--- src/rtl/decode_queue.sv ---
// decode_queue: decodes RV32I/RV64I instructions from IF and buffers them in a circular queue for EX.
// Parameters: DATA_LEN (32 or 64) datapath width; QDEPTH (power of 2, 2..8) decoded-entry slots.
// Ports: clk, rst_n (synchronous, active-low);
//   IF side: in_valid, in_ready, in_inst, in_pc, flush;
//   register file: rs1, rs2, rs1_valid, rs2_valid, src1, src2, src_block;
//   EX side: out_valid, out_ready, out_pc, out_op1, out_op2, out_imm, out_alu_op, out_word,
//   out_rd, out_dest_wen, out_illegal.
// Macro DECODE_QUEUE_ILLEGAL_CHECK_EN: when defined, unrecognised encodings raise out_illegal.
module decode_queue #(
    parameter int DATA_LEN = 32,
    parameter int QDEPTH   = 2
) (
    input  logic                clk,
    input  logic                rst_n,
    input  logic                in_valid,
    output logic                in_ready,
    input  logic [31:0]         in_inst,
    input  logic [DATA_LEN-1:0] in_pc,
    input  logic                flush,
    output logic [4:0]          rs1,
    output logic [4:0]          rs2,
    output logic                rs1_valid,
    output logic                rs2_valid,
    input  logic [DATA_LEN-1:0] src1,
    input  logic [DATA_LEN-1:0] src2,
    input  logic                src_block,
    output logic                out_valid,
    input  logic                out_ready,
    output logic [DATA_LEN-1:0] out_pc,
    output logic [DATA_LEN-1:0] out_op1,
    output logic [DATA_LEN-1:0] out_op2,
    output logic [DATA_LEN-1:0] out_imm,
    output logic [3:0]          out_alu_op,
    output logic                out_word,
    output logic [4:0]          out_rd,
    output logic                out_dest_wen,
    output logic                out_illegal
);
    localparam int PW = $clog2(QDEPTH);
    localparam bit IS64 = (DATA_LEN == 64);
    localparam logic [6:0] OP_LUI = 7'b0110111, OP_AUIPC = 7'b0010111, OP_JAL = 7'b1101111,
                           OP_JALR = 7'b1100111, OP_BRANCH = 7'b1100011, OP_LOAD = 7'b0000011,
                           OP_STORE = 7'b0100011, OP_IMM = 7'b0010011, OP_REG = 7'b0110011,
                           OP_MISC = 7'b0001111, OP_SYS = 7'b1110011, OP_IMM32 = 7'b0011011,
                           OP_REG32 = 7'b0111011;
    localparam logic [DATA_LEN-1:0] FOUR = DATA_LEN'(4);

    typedef struct packed {
        logic [DATA_LEN-1:0] pc, op1, op2, imm;
        logic [3:0]          alu_op;
        logic                word, dest_wen, illegal;
        logic [4:0]          rd;
    } ent_t;

    logic [PW-1:0] wptr_q, wptr_d, rptr_q, rptr_d;
    logic [PW:0]   cnt_q, cnt_d;
    ent_t          slot_q [QDEPTH];
    ent_t          ent_d, head;
    logic          full, empty, push, pop;
    logic [6:0]    opc, f7;
    logic [2:0]    f3;
    logic [DATA_LEN-1:0] imm_i, imm_s, imm_b, imm_u, imm_j, shamt, imm, op1, op2;
    logic [3:0]    alu, alu_rr;
    logic          bad, no_wb, word, r1v, r2v, rr_ok, sh_ok, shw_ok, ill;

    assign opc = in_inst[6:0];
    assign f3  = in_inst[14:12];
    assign f7  = in_inst[31:25];
    assign rs1 = in_inst[19:15];
    assign rs2 = in_inst[24:20];

    assign imm_i = DATA_LEN'($signed(in_inst[31:20]));
    assign imm_s = DATA_LEN'($signed({in_inst[31:25], in_inst[11:7]}));
    assign imm_b = DATA_LEN'($signed({in_inst[31], in_inst[7], in_inst[30:25], in_inst[11:8], 1'b0}));
    assign imm_u = DATA_LEN'($signed({in_inst[31:12], 12'b0}));
    assign imm_j = DATA_LEN'($signed({in_inst[31], in_inst[19:12], in_inst[20], in_inst[30:21], 1'b0}));
    // inst[25] is a shamt bit only for RV64 non-W immediate shifts
    assign shamt = DATA_LEN'({in_inst[25] & IS64 & (opc == OP_IMM), in_inst[24:20]});

    assign rr_ok  = (f7 == 7'b0) || (f7 == 7'b0100000 && (f3 == 3'd0 || f3 == 3'd5));
    assign shw_ok = (f7 == 7'b0) || (f7 == 7'b0100000 && f3 == 3'd5);
    assign sh_ok  = IS64 ? (in_inst[31:26] == 6'b0 || (in_inst[31:26] == 6'b010000 && f3 == 3'd5)) : shw_ok;

    always_comb begin
        case (f3)
            3'd0:    alu_rr = (in_inst[30] && (opc == OP_REG || opc == OP_REG32)) ? 4'd1 : 4'd0;
            3'd1:    alu_rr = 4'd2;
            3'd2:    alu_rr = 4'd3;
            3'd3:    alu_rr = 4'd4;
            3'd4:    alu_rr = 4'd5;
            3'd5:    alu_rr = in_inst[30] ? 4'd7 : 4'd6;
            3'd6:    alu_rr = 4'd8;
            default: alu_rr = 4'd9;
        endcase
    end

    always_comb begin
        imm = imm_i;
        op1 = src1;
        op2 = imm_i;
        alu = 4'd0;
        bad = 1'b0;
        no_wb = 1'b0;
        word = 1'b0;
        r1v = 1'b0;
        r2v = 1'b0;
        case (opc)
            OP_LUI:    begin imm = imm_u; op1 = '0; op2 = imm_u; end
            OP_AUIPC:  begin imm = imm_u; op1 = in_pc; op2 = imm_u; end
            OP_JAL:    begin imm = imm_j; op1 = in_pc; op2 = FOUR; end
            OP_JALR:   begin r1v = 1'b1; op1 = in_pc; op2 = FOUR; bad = f3 != 3'd0; end
            OP_BRANCH: begin
                imm = imm_b; op2 = src2; alu = 4'd1; r1v = 1'b1; r2v = 1'b1; no_wb = 1'b1;
                bad = f3[2:1] == 2'b01;
            end
            OP_LOAD:   begin r1v = 1'b1; bad = f3 == 3'd7 || (!IS64 && (f3 == 3'd3 || f3 == 3'd6)); end
            OP_STORE:  begin
                imm = imm_s; op2 = imm_s; r1v = 1'b1; r2v = 1'b1; no_wb = 1'b1;
                bad = f3[2] || (!IS64 && f3 == 3'd3);
            end
            OP_IMM:    begin
                r1v = 1'b1; alu = alu_rr;
                if (f3 == 3'd1 || f3 == 3'd5) begin
                    imm = shamt; op2 = shamt; bad = !sh_ok;
                end
            end
            OP_REG:    begin r1v = 1'b1; r2v = 1'b1; op2 = src2; alu = alu_rr; bad = !rr_ok; end
            OP_IMM32:  begin
                r1v = IS64; word = IS64; alu = alu_rr;
                if (f3[0]) begin imm = shamt; op2 = shamt; end
                bad = !IS64 || !(f3 == 3'd0 || ((f3 == 3'd1 || f3 == 3'd5) && shw_ok));
            end
            OP_REG32:  begin
                r1v = IS64; r2v = IS64; word = IS64; op2 = src2; alu = alu_rr;
                bad = !IS64 || !((f3 == 3'd0 && rr_ok) || ((f3 == 3'd1 || f3 == 3'd5) && shw_ok));
            end
            OP_MISC, OP_SYS: no_wb = 1'b1;
            default:   bad = 1'b1;
        endcase
        // unrecognised encodings fall back to a non-writing ADD
        if (bad) alu = 4'd0;
    end

`ifdef DECODE_QUEUE_ILLEGAL_CHECK_EN
    assign ill = bad;
`else
    assign ill = 1'b0;
`endif

    assign rs1_valid = r1v;
    assign rs2_valid = r2v;

    always_comb begin
        ent_d.pc       = in_pc;
        ent_d.op1      = op1;
        ent_d.op2      = op2;
        ent_d.imm      = imm;
        ent_d.alu_op   = alu;
        ent_d.word     = word;
        ent_d.rd       = in_inst[11:7];
        ent_d.dest_wen = !no_wb && !bad && in_inst[11:7] != 5'd0;
        ent_d.illegal  = ill;
    end

    assign full      = cnt_q == (PW+1)'(QDEPTH);
    assign empty     = cnt_q == '0;
    assign in_ready  = rst_n && !full && !src_block && !flush;
    assign out_valid = !empty;
    assign push      = in_valid && in_ready;
    assign pop       = out_valid && out_ready;

    always_comb begin
        wptr_d = flush ? '0 : wptr_q + PW'(push);
        rptr_d = flush ? '0 : rptr_q + PW'(pop);
        cnt_d  = flush ? '0 : cnt_q + (PW+1)'(push) - (PW+1)'(pop);
    end

    always_ff @(posedge clk) begin
        if (!rst_n) begin
            wptr_q <= '0;
            rptr_q <= '0;
            cnt_q  <= '0;
        end else begin
            wptr_q <= wptr_d;
            rptr_q <= rptr_d;
            cnt_q  <= cnt_d;
        end
    end

    always_ff @(posedge clk) begin
        if (push) slot_q[wptr_q] <= ent_d;
    end

    assign head         = slot_q[rptr_q];
    assign out_pc       = head.pc;
    assign out_op1      = head.op1;
    assign out_op2      = head.op2;
    assign out_imm      = head.imm;
    assign out_alu_op   = head.alu_op;
    assign out_word     = head.word;
    assign out_rd       = head.rd;
    assign out_dest_wen = head.dest_wen;
    assign out_illegal  = head.illegal;
endmodule

--- config.mk ---
export PLATFORM = asap7
export DESIGN_NAME = decode_queue
export DESIGN_NICKNAME = d
export VERILOG_FILES = /design/src/rtl/decode_queue.sv
export SDC_FILE = /design/constraint.sdc
export NUM_CORES = 1
export LEC_CHECK = 0
export BUFFER_PORTS_ARGS = -buffer_cell BUFx2_ASAP7_75t_R
export CAP_MARGIN = 20
export CORE_ASPECT_RATIO = 0.6
export CORE_UTILIZATION = 40
export CORNER = BC
export CTS_BUF_LIST = BUFx16f_ASAP7_75t_R
export CTS_CLUSTER_SIZE = 20
export DETAILED_ROUTE_END_ITERATION = 7
export SYNTH_ARGS = -nofsm -noshare
export SYNTH_HDL_FRONTEND = slang
export SYNTH_SLANG_ARGS = --single-unit
export TNS_END_PERCENT = 5
--- constraint.sdc ---
# times in ps, capacitances in fF
create_clock -name clk -period 690 [get_ports clk]
set_clock_uncertainty 15 [all_clocks]
set_input_delay 34.5 -clock clk [delete_from_list [all_inputs] [get_ports clk]]
set_output_delay 34.5 -clock clk [all_outputs]
set_load 1 [all_outputs]
Yosys cells after proc, flatten, opt, wreduce, memory -nomap -nowiden
Memories as Yosys holds them, arrays and structs flattened. A register that Yosys moved wholly into a read port is not among the register bits.
Index checks and enable logic that the tools add are counted.
Widths: inputs -> output; s select.
{"block": "word_totals", "register_bits": 4, "mem_bits_rw": 276, "inputBits": 134, "wordCells": 91, "memories": 1}
{"block": "classes", "n_addsub": 4, "n_eq_ne": 23, "mux": 18, "bitwise": 1, "n_reduce_logical": 41}
{"name": "slot_q", "depth": 2, "word_bits": 138, "read_ports": 1, "rd_ports_with_merged_regs": 1, "wr": 1, "line": "57", "rtl": "ent_t slot_q [QDEPTH];"}
{"operator": "$pmux 32 s6", "count": 2}
{"operator": "$mux 32", "count": 2}
{"operator": "$pmux 32 s2", "count": 1}
{"operator": "$eq 7x6->1 const B", "count": 5}
{"operator": "$eq 7x7->1 const B", "count": 4}
{"operator": "$pmux 4 s7", "count": 1}
{"operator": "$eq 7x5->1 const B", "count": 3}
{"operator": "$eq 3x3->1 const B", "count": 4}
{"operator": "$logic_and 1x1->1", "count": 10}
{"operator": "$mux 1", "count": 9}
{"operator": "$reduce_or 3->1", "count": 3}
{"operator": "$logic_not 1->1", "count": 8}
{"operator": "$logic_or 1x1->1", "count": 8}
{"operator": "$pmux 4 s2", "count": 1}
{"operator": "$reduce_or 4->1", "count": 2}
{"operator": "$eq 7x2->1 const B", "count": 1}
{"operator": "$eq 7x4->1 const B", "count": 1}
{"operator": "$logic_not 7->1", "count": 1}
{"operator": "$pmux 1 s7", "count": 1}
{"operator": "$eq 3x2->1 const B", "count": 2}
{"operator": "$reduce_or 2->1", "count": 3}
{"operator": "$reduce_or 6->1", "count": 1}
{"operator": "$reduce_bool 5->1", "count": 1}
{"operator": "$reduce_or 5->1", "count": 1}
{"operator": "other kinds (11)", "count": 12}

Longest topological paths before layout
Gate-level depths: netlist (run 1).
{"block": "depth", "ltp_word": 9, "depth_mapped": 9}

Worst setup path before layout (run 1)
OpenSTA, ideal clock, no wires.
{"block": "synth_path", "kind": "register -> register", "startpoint": "reg cnt_q[0]", "endpoint": "mem slot_q[1][100] in the netlist's numbering", "setup_time_ps": 15.1, "arrival_time_ps": 200.4, "t_required_ps": 659.9, "slack_ps": 459.6, "stages_incl_launch_ff": 9, "n_path_buf": 3, "synth_period_minus_slack_ps": 230.4, "cell_sequence": "DFFHQNx1 > INVx1 > OA211x2 > NAND3x2 > OR2x2 > BUFx4f > BUFx3 > BUFx2 > OA21x2"}
{"block": "synth_between", "elab_chain_len": 8}
{"element": "start: declaration", "line": "56", "rtl": "logic [PW:0] cnt_q, cnt_d;"}
{"element": "start signal: assignment", "line": "186", "rtl": "cnt_q <= cnt_d;"}
{"element": "$eq 2x2->1", "line": "165", "rtl": "assign full = cnt_q == (PW+1)'(QDEPTH);"}
{"element": "$logic_not 1->1", "line": "167", "rtl": "assign in_ready = rst_n && !full && !src_block && !flush;"}
{"element": "$logic_and 1x1->1 (3 in a row)", "line": "167"}
{"element": "$logic_and 1x1->1", "line": "169", "rtl": "assign push = in_valid && in_ready;"}
{"element": "$mux 1", "line": "191", "rtl": "if (push) slot_q[wptr_q] <= ent_d;"}
{"element": "$mux 1 (not written as such)", "line": "191"}
{"element": "end: declaration", "line": "57"}
No other way between the ends.

==> reports/metrics.yaml, run 1 <==
pwr:
  ir_drop_mv: 3.38
  p_leak_uw: 0.157
  p_per_area_nw_per_um2: 7170
sta:
  rsz0062_at_grt: "false"
  hold_violations: 0
  holdWs_ps: 3.89
  tightest_slew_ps: 233
  maxSlewHeadroom_pct: 27.1
  post-route-period-util_pct: 59.5
  max_freq_mhz: 2430
  slew_violations: 0
  setup_viol: 0
  finalSetupTns_ps: 0
  fin_crit_ps: 411
route:
  vias_per_cell: 7.26
  drt_iter0_markers: 214
  first_pass_iters: 4
  via_count: 15500
  ant_nets: 0
  drt_drc_violations_left: 0
  drt-total-wl_mm: 5.04
  wl_per_cell_um: 2.37
clocking:
  cts_root_buffer: "BUFx16f"
  cts_max_path_buffers: 3
  clkLatencyLatePin_ps: 58
  clock-sinks: 280
  clkTransAtPathRegs_ps: 13
  postCtsSetupBuffers: 0
  cts_max_level: 1
  numCtsBuffers: 17
  cts_tree: "built"
synth:
  synthSimpleGateAreaFrac_pct: 20.8
  yosysSeqAreaShare_pct: 41.3
  syn_avg_cell_area_um2: 0.127
  synthTopCellsByCount: "DFFHQNx1, OA21x2, NAND2x1, INVx1, BUFx2"
  synth-xor-area-share_pct: 0.162
  synth-main-ff-cell: "DFFHQNx1"
  yosysWarnings: 1
  netlist_area_um2: 198
  synthAdderAreaFrac_pct: 0
  yosysTopAreaCellShare_pct: 41.3
  synth_cells: 1556
  synth_area_leader_cell: "DFFHQNx1"
  synth_compound_area_share_pct: 28.4
  synth_comb_area_leader: "compound AO/OA/AOI/OAI gates"
  synthTopCellsByArea: "DFFHQNx1, OA21x2, NAND2x1"
  async_flop_share_pct: 0
  synth_cell_types: 40
  yosysMostFrequentCell: "DFFHQNx1"
  yosys_register_bits: 280
final_layout:
  final_util_pct: 48.7
  final_area_um2: 237
  fillers: 2570
  fin_nets: 2103
  area_growth_syn_to_layout_pct: 19.9
  drive_gt1_share_pct: 46.4
  antennaDiodeCount: 0
  finalNonFillerCells: 2131
placement:
  hpwlAfterDp_mm: 3.43
  io_buffers: 285
  place_area_um2: 215
  gp_congestion: 0.594
  dp.cells: 1884
run:
  maxCapViolCount: 0
floorplan:
  fp.dieW_um: 30.7
  initial_core_util_pct: 40.6
  die_h_um: 19.2
  rows: 63
  dieArea_um2: 590
  io-pin-count: 288
  fp.coreArea_um2: 487
setup_path:
  start_kind: "register"
  criticalPathCategory: "register to output port"
  arrival_ps: 361
  cp_max_fo: 71
  end_kind: "output port"
  worst_ep_required_time_ps: 641
global_routing:
  grt.total_usage_pct: 10.1
  grt_pass1_vias: 14600
  grt_remaining_overflow: 0
  grt_pass1_wl_mm: 7.62
  grt_start_max_net_pins: 78
status:
  status: "completed"
min_path:
  hold_path_class: "input port to register"
==> critical path: stages, from the launching register on <==
cell and delay (ps):
DFFHQNx3 81, BUFx16f 32, BUFx16f 21, BUFx6f 28, NAND2x1 35, OA21x2 20, BUFx2 14
==> final cells by class <==
type,count,area [µm²],area share [%]
Multi-Input combinational cell,971,97.8,41.3
Sequential cell,280,81.7,34.5
Timing Repair Buffer,524,39.3,16.6
Inverter,173,7.60,3.21
Clock buffer,17,5.45,2.30
Tap cell,158,4.61,1.95
Clock inverter,6,0.365,0.154
Tie cell,2,0.0875,0.0369
==> timing repair <==
action,in CTS,in global routing
resized for setup,0,0
hold buffers,224,0
hold endpoints to repair,229,0
==> cell families after synthesis <==
family,count (synthesis)
AOI/OAI and AO/OA,516
xor gates and xnor gates,2
buffers and inverters,304
DFF,280
other,1
and+or+nand+nor,453
==> metrics by stage <==
step	setup slack, ps	power (µW)
after floorplan	460	1110
after global placement	350	1230
after detailed placement	346	1230
after CTS	312	1710
after global routing	268	1750
final	279	1700
==> layer usage <==
layer	wire length, µm	part of all wire [%]	global-route usage (%)
M4	496	9.8	3.19
M2	2050	41	24.3
M6	0	0	0
M7	0	0	0
M3	2260	45	19.3
M5	237	4.7	2.55
==> final timing paths <==
check | from | endpoint | slack, ps | cells past startpoint
setup / recovery | rptr_q | out_imm[8] | 279 | 6
hold / removal | in_pc[18] | slot_q[1][124] | 4 | 4
setup reg to reg | cnt_q[0] | slot_q[0][115] | 339 | 7
hold reg to reg | slot_q[1][7] | slot_q[1][7] | 20 | 1
==> layout by cell type, fill, tap and decap left out, drive strengths merged <==
cell    netlist  layout
BUF         131     541
DFFHQN      280     280
OA21        247     247
NAND2       223     223
INV         173     179
AO21        100     100
AOI22        66      66
AND3         52      52
AND2         52      52
OR2          47      47
NOR2         44      44
AO32         37      37
AOI21        37      37
AND4         12      12
OR4          10      10
OAI21         9       9
OAI22         7       7
AO22          6       6
OR5           6       6
AO222         4       4
OR3           3       3
XOR2          2       2
OA211         2       2
NAND3         2       2
TIELO         1       2
NOR3          1       1
AO221         1       1
AND5          1       1
==> where the power goes <==
part | total, µW | internal [µW] | switching (µW) | leakage, µW
clock network | 449 | 228 | 220 | 0.00576
logic | 440 | 274 | 165 | 0.109
registers | 809 | 745 | 63.7 | 0.0418
total | 1700 | 1250 | 449 | 0.157
==> flip-flops by register name, indices dropped and copies added, names as in the netlist <==
register and count:
slot_q 276, cnt_q 2, rptr_q 1, wptr_q 1
Note: power is estimated with default switching activity, not from simulation.
==> inputs of run 2 (changes only) <==
clock period = 370 ps   (was 690 ps; I/O delays follow)
==> run 2 against run 1 <==
  * Count of clock-buffer cells in the layout unchanged
  * Design area is 6.3% higher
  * Routed wire length is 5.0% higher
  * Die area stayed put
  * Utilization is 3.1 points higher
  * Non-clock buffer count rose by 197
  * Worst setup slack got worse by 240 ps
  * Via count increased by 6.3%
  * Combinational power increased by 99%
  * Register-to-register slack got worse by 260 ps
  * Sequential share of layout area down 2.1 points
  * Flip-flop and latch count is the same
  * Critical endpoint is now out_imm[25]
==> reports/metrics.yaml, run 2 (synthesis gave the netlist of run 1 again) <==
status:
  status: "completed"
global_routing:
  grt_start_max_net_pins: 61  # -22%
  grt_remaining_overflow: 0  # unchanged
  grt.total_usage_pct: 10.6  # +0.49 points
  grt_pass1_vias: 15500  # +5.9%
  grt_pass1_wl_mm: 8.00  # +4.9%
run:
  maxCapViolCount: 0  # unchanged
floorplan:
  die_h_um: 19.2  # unchanged
  fp.coreArea_um2: 487  # unchanged
  io-pin-count: 288  # unchanged
  initial_core_util_pct: 40.6  # unchanged
  dieArea_um2: 590  # unchanged
  rows: 63  # unchanged
  fp.dieW_um: 30.7  # unchanged
sta:
  rsz0062_at_grt: "false"
  setup_viol: 0  # unchanged
  fin_crit_ps: 326
  tightest_slew_ps: 183  # -50.3 ps
  post-route-period-util_pct: 88.2
  hold_violations: 0  # unchanged
  max_freq_mhz: 3060
  holdWs_ps: 3.77  # -0.122 ps
  maxSlewHeadroom_pct: 42.8  # +16 points
  finalSetupTns_ps: 0  # unchanged
  slew_violations: 0  # unchanged
route:
  drt_iter0_markers: 269  # +26%
  wl_m4_um: 551  # +11%
  drt_drc_violations_left: 0  # unchanged
  ant_nets: 0  # unchanged
  drt-total-wl_mm: 5.29  # +5.0%
  wl_m2_mm: 2.08  # +1.3%
  wl_m3_mm: 2.42  # +7.4%
  vias_per_cell: 7.06  # -2.7%
  first_pass_iters: 4  # unchanged
  via_count: 16400  # +6.3%
  wl_per_cell_um: 2.27  # -3.9%
final_layout:
  drive_gt1_share_pct: 51.2  # +4.9 points
  antennaDiodeCount: 0  # unchanged
  largest_register_ff_count: 276  # unchanged
  layout_commonest_cell: "BUFx2"
  fin_nets: 2300  # +9.4%
  final_util_pct: 51.7  # +3.1 points
  regMostFlops: "slot_q"
  mostFrequentLayoutCells: "BUFx2, DFFHQNx1, OA21x2"
  area_growth_syn_to_layout_pct: 27.5
  fillers: 2565  # -0.19%
  top_regs: "slot_q: 276 flops, cnt_q: 2 flops"
setup_path:
  arrival_ps: 293  # -68 ps
  criticalPathCategory: "register to output port"
  r2r_slack_ps: 79  # -260 ps
  end_kind: "output port"
  reg2reg_depth: 7  # unchanged
  slowest_stage: "DFFHQNx3"
  start_kind: "register"
  critPathLaunch: "rptr_q"
  r2r-start: "cnt_q[0]"
  path_cells: "BUFx6f, NAND2x1, OA21x2, BUFx2"
  slowest_delay_ps: 89  # +9 ps
  cp_max_fo: 60  # -15%
  reg2reg_to: "slot_q[0][71]"
  worst_ep_required_time_ps: 337  # -304 ps
pwr:
  ir_drop_mv: 6.12  # +81%
  p_per_area_nw_per_um2: 12800  # +78%
  p_leak_uw: 0.169  # +7.8%
min_path:
  min_path_cells: 4  # unchanged
  hold_path_class: "input port to register"
  hold_start: "in_inst[4]"
  hold_end: "slot_q[1][22]"
clocking:
  clkTransAtPathRegs_ps: 13  # about the same
  cts_max_path_buffers: 3  # unchanged
  clock-sinks: 280  # unchanged
  post_cts_resized: 0  # unchanged
  cts_tree: "built"
  cts_max_level: 1  # unchanged
  cts_root_buffer: "BUFx16f"
  numCtsBuffers: 17  # unchanged
  clkLatencyLatePin_ps: 56  # -2 ps
placement:
  io_buffers: 285  # unchanged
  hpwlAfterDp_mm: 3.52  # +2.6%
  gp_congestion: 0.575  # -3.2%
[run 2: worst max-delay path, delay by kind of cell, from the launching register on]
kind                   cells  cell delay (ps)
AO/OA/AOI/OAI              1               19
buffers and inverters      2               51
flip-flops                 1               89
AND/OR/NAND/NOR            1               28
[run 2: per-layer routing]
metal,track usage (%),vias to the layer above
M6,0,0
M7,0,-
M3,20.5,985
M4,3.22,270
M1,-,6388
M2,25.3,8799
M5,2.72,2
[run 2: layout make-up]
class	count	area [µm²]	share of cell area (%)
Timing Repair Buffer	721	54.3	21.6
Clock inverter	6	0.365	0.145
Sequential cell	280	81.7	32.4
Tap cell	158	4.61	1.83
Clock buffer	17	5.45	2.16
Tie cell	2	0.0875	0.0347
Inverter	173	7.60	3.02
Multi-Input combinational cell	971	97.8	38.8
[run 2: worst max path at each step]
stage	end	cells after the start	slack, ps
after detailed placement	slot_q[1][81]	6	93
final	out_imm[25]	4	44
after global routing	out_imm[25]	4	35
after CTS	out_imm[25]	4	64
after global placement	slot_q[1][77]	6	97
after floorplan	slot_q[1][100]	8	140
[run 2: timing repair]
item | in CTS | in global routing
setup buffers | 0 | 0
endpoints found under the setup margin | 0 | 0
hold endpoints to repair | 274 | 24
hold buffers | 385 | 25
[run 2: power by group]
| group | total, µW | switching, µW | internal, µW |
|---|---|---|---|
| Combinational | 875 | 324 | 551 |
| Sequential | 1510 | 120 | 1390 |
| Clock | 834 | 409 | 426 |
| Total | 3220 | 853 | 2370 |
[run 2: metrics by stage]
| step | total power (µW) | instances | worst slack [ps] | area, µm² |
|---|---|---|---|---|
| after global placement | 2300 | 1895 | 97.3 | 216 |
| final | 3220 | 2328 | 43.6 | 252 |
| after detailed placement | 2300 | 1895 | 93.3 | 216 |
| after CTS | 3230 | 2303 | 64.1 | 250 |
| after floorplan | 2070 | 1557 | 140 | 198 |
| after global routing | 3310 | 2328 | 34.7 | 252 |
==> inputs of run 3 (changes only) <==
clock period = 350 ps   (was 370 ps; I/O delays follow)
==> run 3 against run 2 <==
  * Clock power increased by 6.6%
  * Utilization increased by 0.25 points
  * Design area increased by 0.49%
  * Count of clock-buffer cells in the layout unchanged
  * Non-clock buffer count increased by 22
  * Via count increased by 0.55%
  * Worst setup slack improved by 11 ps
  * Flip-flop and latch count unchanged
  * Die area unchanged
  * Power increased by 5.9%
  * Critical endpoint is now slot_q[0][71]
==> reports/metrics.yaml, run 3 (synthesis gave the netlist of run 1 again) <==
status:
  status: "completed"
placement:
  hpwlAfterDp_mm: 3.57  # +1.5%
  io_buffers: 285  # unchanged
  gp_congestion: 0.602  # +4.7%
floorplan:
  fp.coreArea_um2: 487  # unchanged
  dieArea_um2: 590  # unchanged
  rows: 63  # unchanged
  die_h_um: 19.2  # unchanged
  io-pin-count: 288  # unchanged
  initial_core_util_pct: 40.6  # unchanged
  fp.dieW_um: 30.7  # unchanged
final_layout:
  top_regs: "slot_q: 276 flops, cnt_q: 2 flops"
  regArea_um2: 81.7  # unchanged
  fin_nets: 2322  # +0.96%
  final_util_pct: 52.0  # +0.25 points
  mostFrequentLayoutCells: "BUFx2, DFFHQNx1, OA21x2"
  layout_commonest_cell: "BUFx2"
  drive_gt1_share_pct: 51.7  # +0.49 points
  fillers: 2597  # +1.2%
  multi_input_area_um2: 97.8  # unchanged
  area_growth_syn_to_layout_pct: 28.1
  regMostFlops: "slot_q"
  antennaDiodeCount: 0  # unchanged
  largest_register_ff_count: 276  # unchanged
route:
  wl_m4_um: 532  # -3.4%
  wl_m3_mm: 2.38  # -1.6%
  drt_drc_violations_left: 0  # unchanged
  wl_m2_mm: 2.21  # +6.3%
  drt_iter0_markers: 253  # -5.9%
  wl_per_cell_um: 2.29  # +0.58%
  via_count: 16500  # +0.55%
  vias_per_cell: 7.04  # -0.39%
  first_pass_iters: 4  # unchanged
  drt-total-wl_mm: 5.38  # +1.5%
  ant_nets: 0  # unchanged
setup_path:
  slowest_delay_ps: 48  # -41 ps
  criticalPathCategory: "register to register"
  start_kind: "register"
  path_cells: "INVx1, OA211x2, NAND3x2, OR2x4, BUFx6f, BUFx6f, AOI22x1, BUFx2"
  crit_top_cell: "BUFx6f"
  cp_max_fo: 51  # -15%
  worst_ep_required_time_ps: 381  # +45 ps
  path_buf_inv: 4  # +2
  slowest_stage: "DFFHQNx1"
  cpLargestDelayFamily: "buffers and inverters"
  arrival_ps: 327  # +34 ps
  end_kind: "register"
sta:
  finalSetupTns_ps: 0  # unchanged
  slew_violations: 0  # unchanged
  max_freq_mhz: 3380
  rsz0062_at_grt: "false"
  maxSlewHeadroom_pct: 51.9  # +9.2 points
  fin_crit_ps: 295
  setup_viol: 0  # unchanged
  post-route-period-util_pct: 84.4
  tightest_slew_ps: 154  # -29.4 ps
  hold_violations: 0  # unchanged
min_path:
  hold_path_class: "input port to register"
clocking:
  clkLatencyLatePin_ps: 55  # -2 ps
  clkTransAtPathRegs_ps: 15  # +2 ps
  post_cts_resized: 0  # unchanged
  cts_root_buffer: "BUFx16f"
  cts_tree: "built"
  numCtsBuffers: 17  # unchanged
  clock-sinks: 280  # unchanged
  cts_max_path_buffers: 3  # unchanged
  cts_max_level: 1  # unchanged
pwr:
  p_per_area_nw_per_um2: 13500  # +5.4%
  p_leak_uw: 0.169  # +0.37%
  ir_drop_mv: 6.78  # +11%
global_routing:
  grt_pass1_wl_mm: 8.10  # +1.3%
  grt_remaining_overflow: 0  # unchanged
  grt_start_max_net_pins: 52  # -15%
  grt_pass1_vias: 15400  # -0.57%
  grt.total_usage_pct: 10.7  # +0.15 points
run:
  maxCapViolCount: 0  # unchanged
[run 3: cell types whose count changed in the layout (fill, tap and decap cells not counted)]
cell,delta
BUFx24,-2
BUFx2,+10
BUFx3,+13
BUFx12,+1
[run 3: area by class of cell]
type	instances	share of cell area, %
multi-input combinational	971	38.6
timing repair buffer	743	22.0
clock inverter	6	0.144
tap	158	1.82
clock buffer	17	2.15
tie	2	0.0346
inverter	173	3.00
sequential	280	32.3
[run 3: metal layers]
| layer | up-vias | share of wire [%] | track usage (%) |
|---|---|---|---|
| M4 | 249 | 9.9 | 3.11 |
| M1 | 6432 | - | - |
| M2 | 8873 | 41 | 26.3 |
| M6 | 0 | 0 | 0 |
| M7 | - | 0 | 0 |
| M5 | 0 | 4.6 | 2.78 |
| M3 | 980 | 44 | 20.3 |
[run 3: what timing repair did]
action	4_1_cts	5_1_grt
setup endpoints to repair	0	0
hold buffers	388	32
hold endpoints to repair	276	32
setup buffers	0	0
[run 3: worst register-to-register path, stage by stage, from the launching register on]
cell	delay, ps
DFFHQNx1	48
INVx1	15
OA211x2	29
NAND3x2	13
OR2x4	44
BUFx6f	40
BUFx6f	51
AOI22x1	17
BUFx2	16
[run 3: through the flow]
stage / hold WS (ps) / cell area (µm²) / setup slack, ps / power [µW] / cells
floorplan: 6.08 / 198 / 120 / 2180 / 1557
global route: 0.226 / 253 / 48.1 / 3510 / 2350
detailed placement: 20.0 / 217 / 71.8 / 2430 / 1907
global placement: 19.9 / 216 / 67.4 / 2430 / 1906
CTS: -24.8 / 251 / 62.4 / 3420 / 2318
finish: 1.26 / 253 / 54.5 / 3410 / 2350
[run 3: final timing paths]
path | slack [ps] | depth (start not counted) | end | startpoint
setup / recovery | 55 | 8 | slot_q[0][71] | cnt_q[0]
hold / removal | 1 | 5 | slot_q[0][95] | src1[21]
setup reg to reg | 55 | 8 | slot_q[0][71] | cnt_q[0]
hold reg to reg | 20 | 1 | slot_q[1][73] | slot_q[1][73]
[run 3: report_power, final]
part	switching [µW]	internal (µW)
Clock	439	450
Combinational	343	583
Sequential	126	1470
Total	908	2500
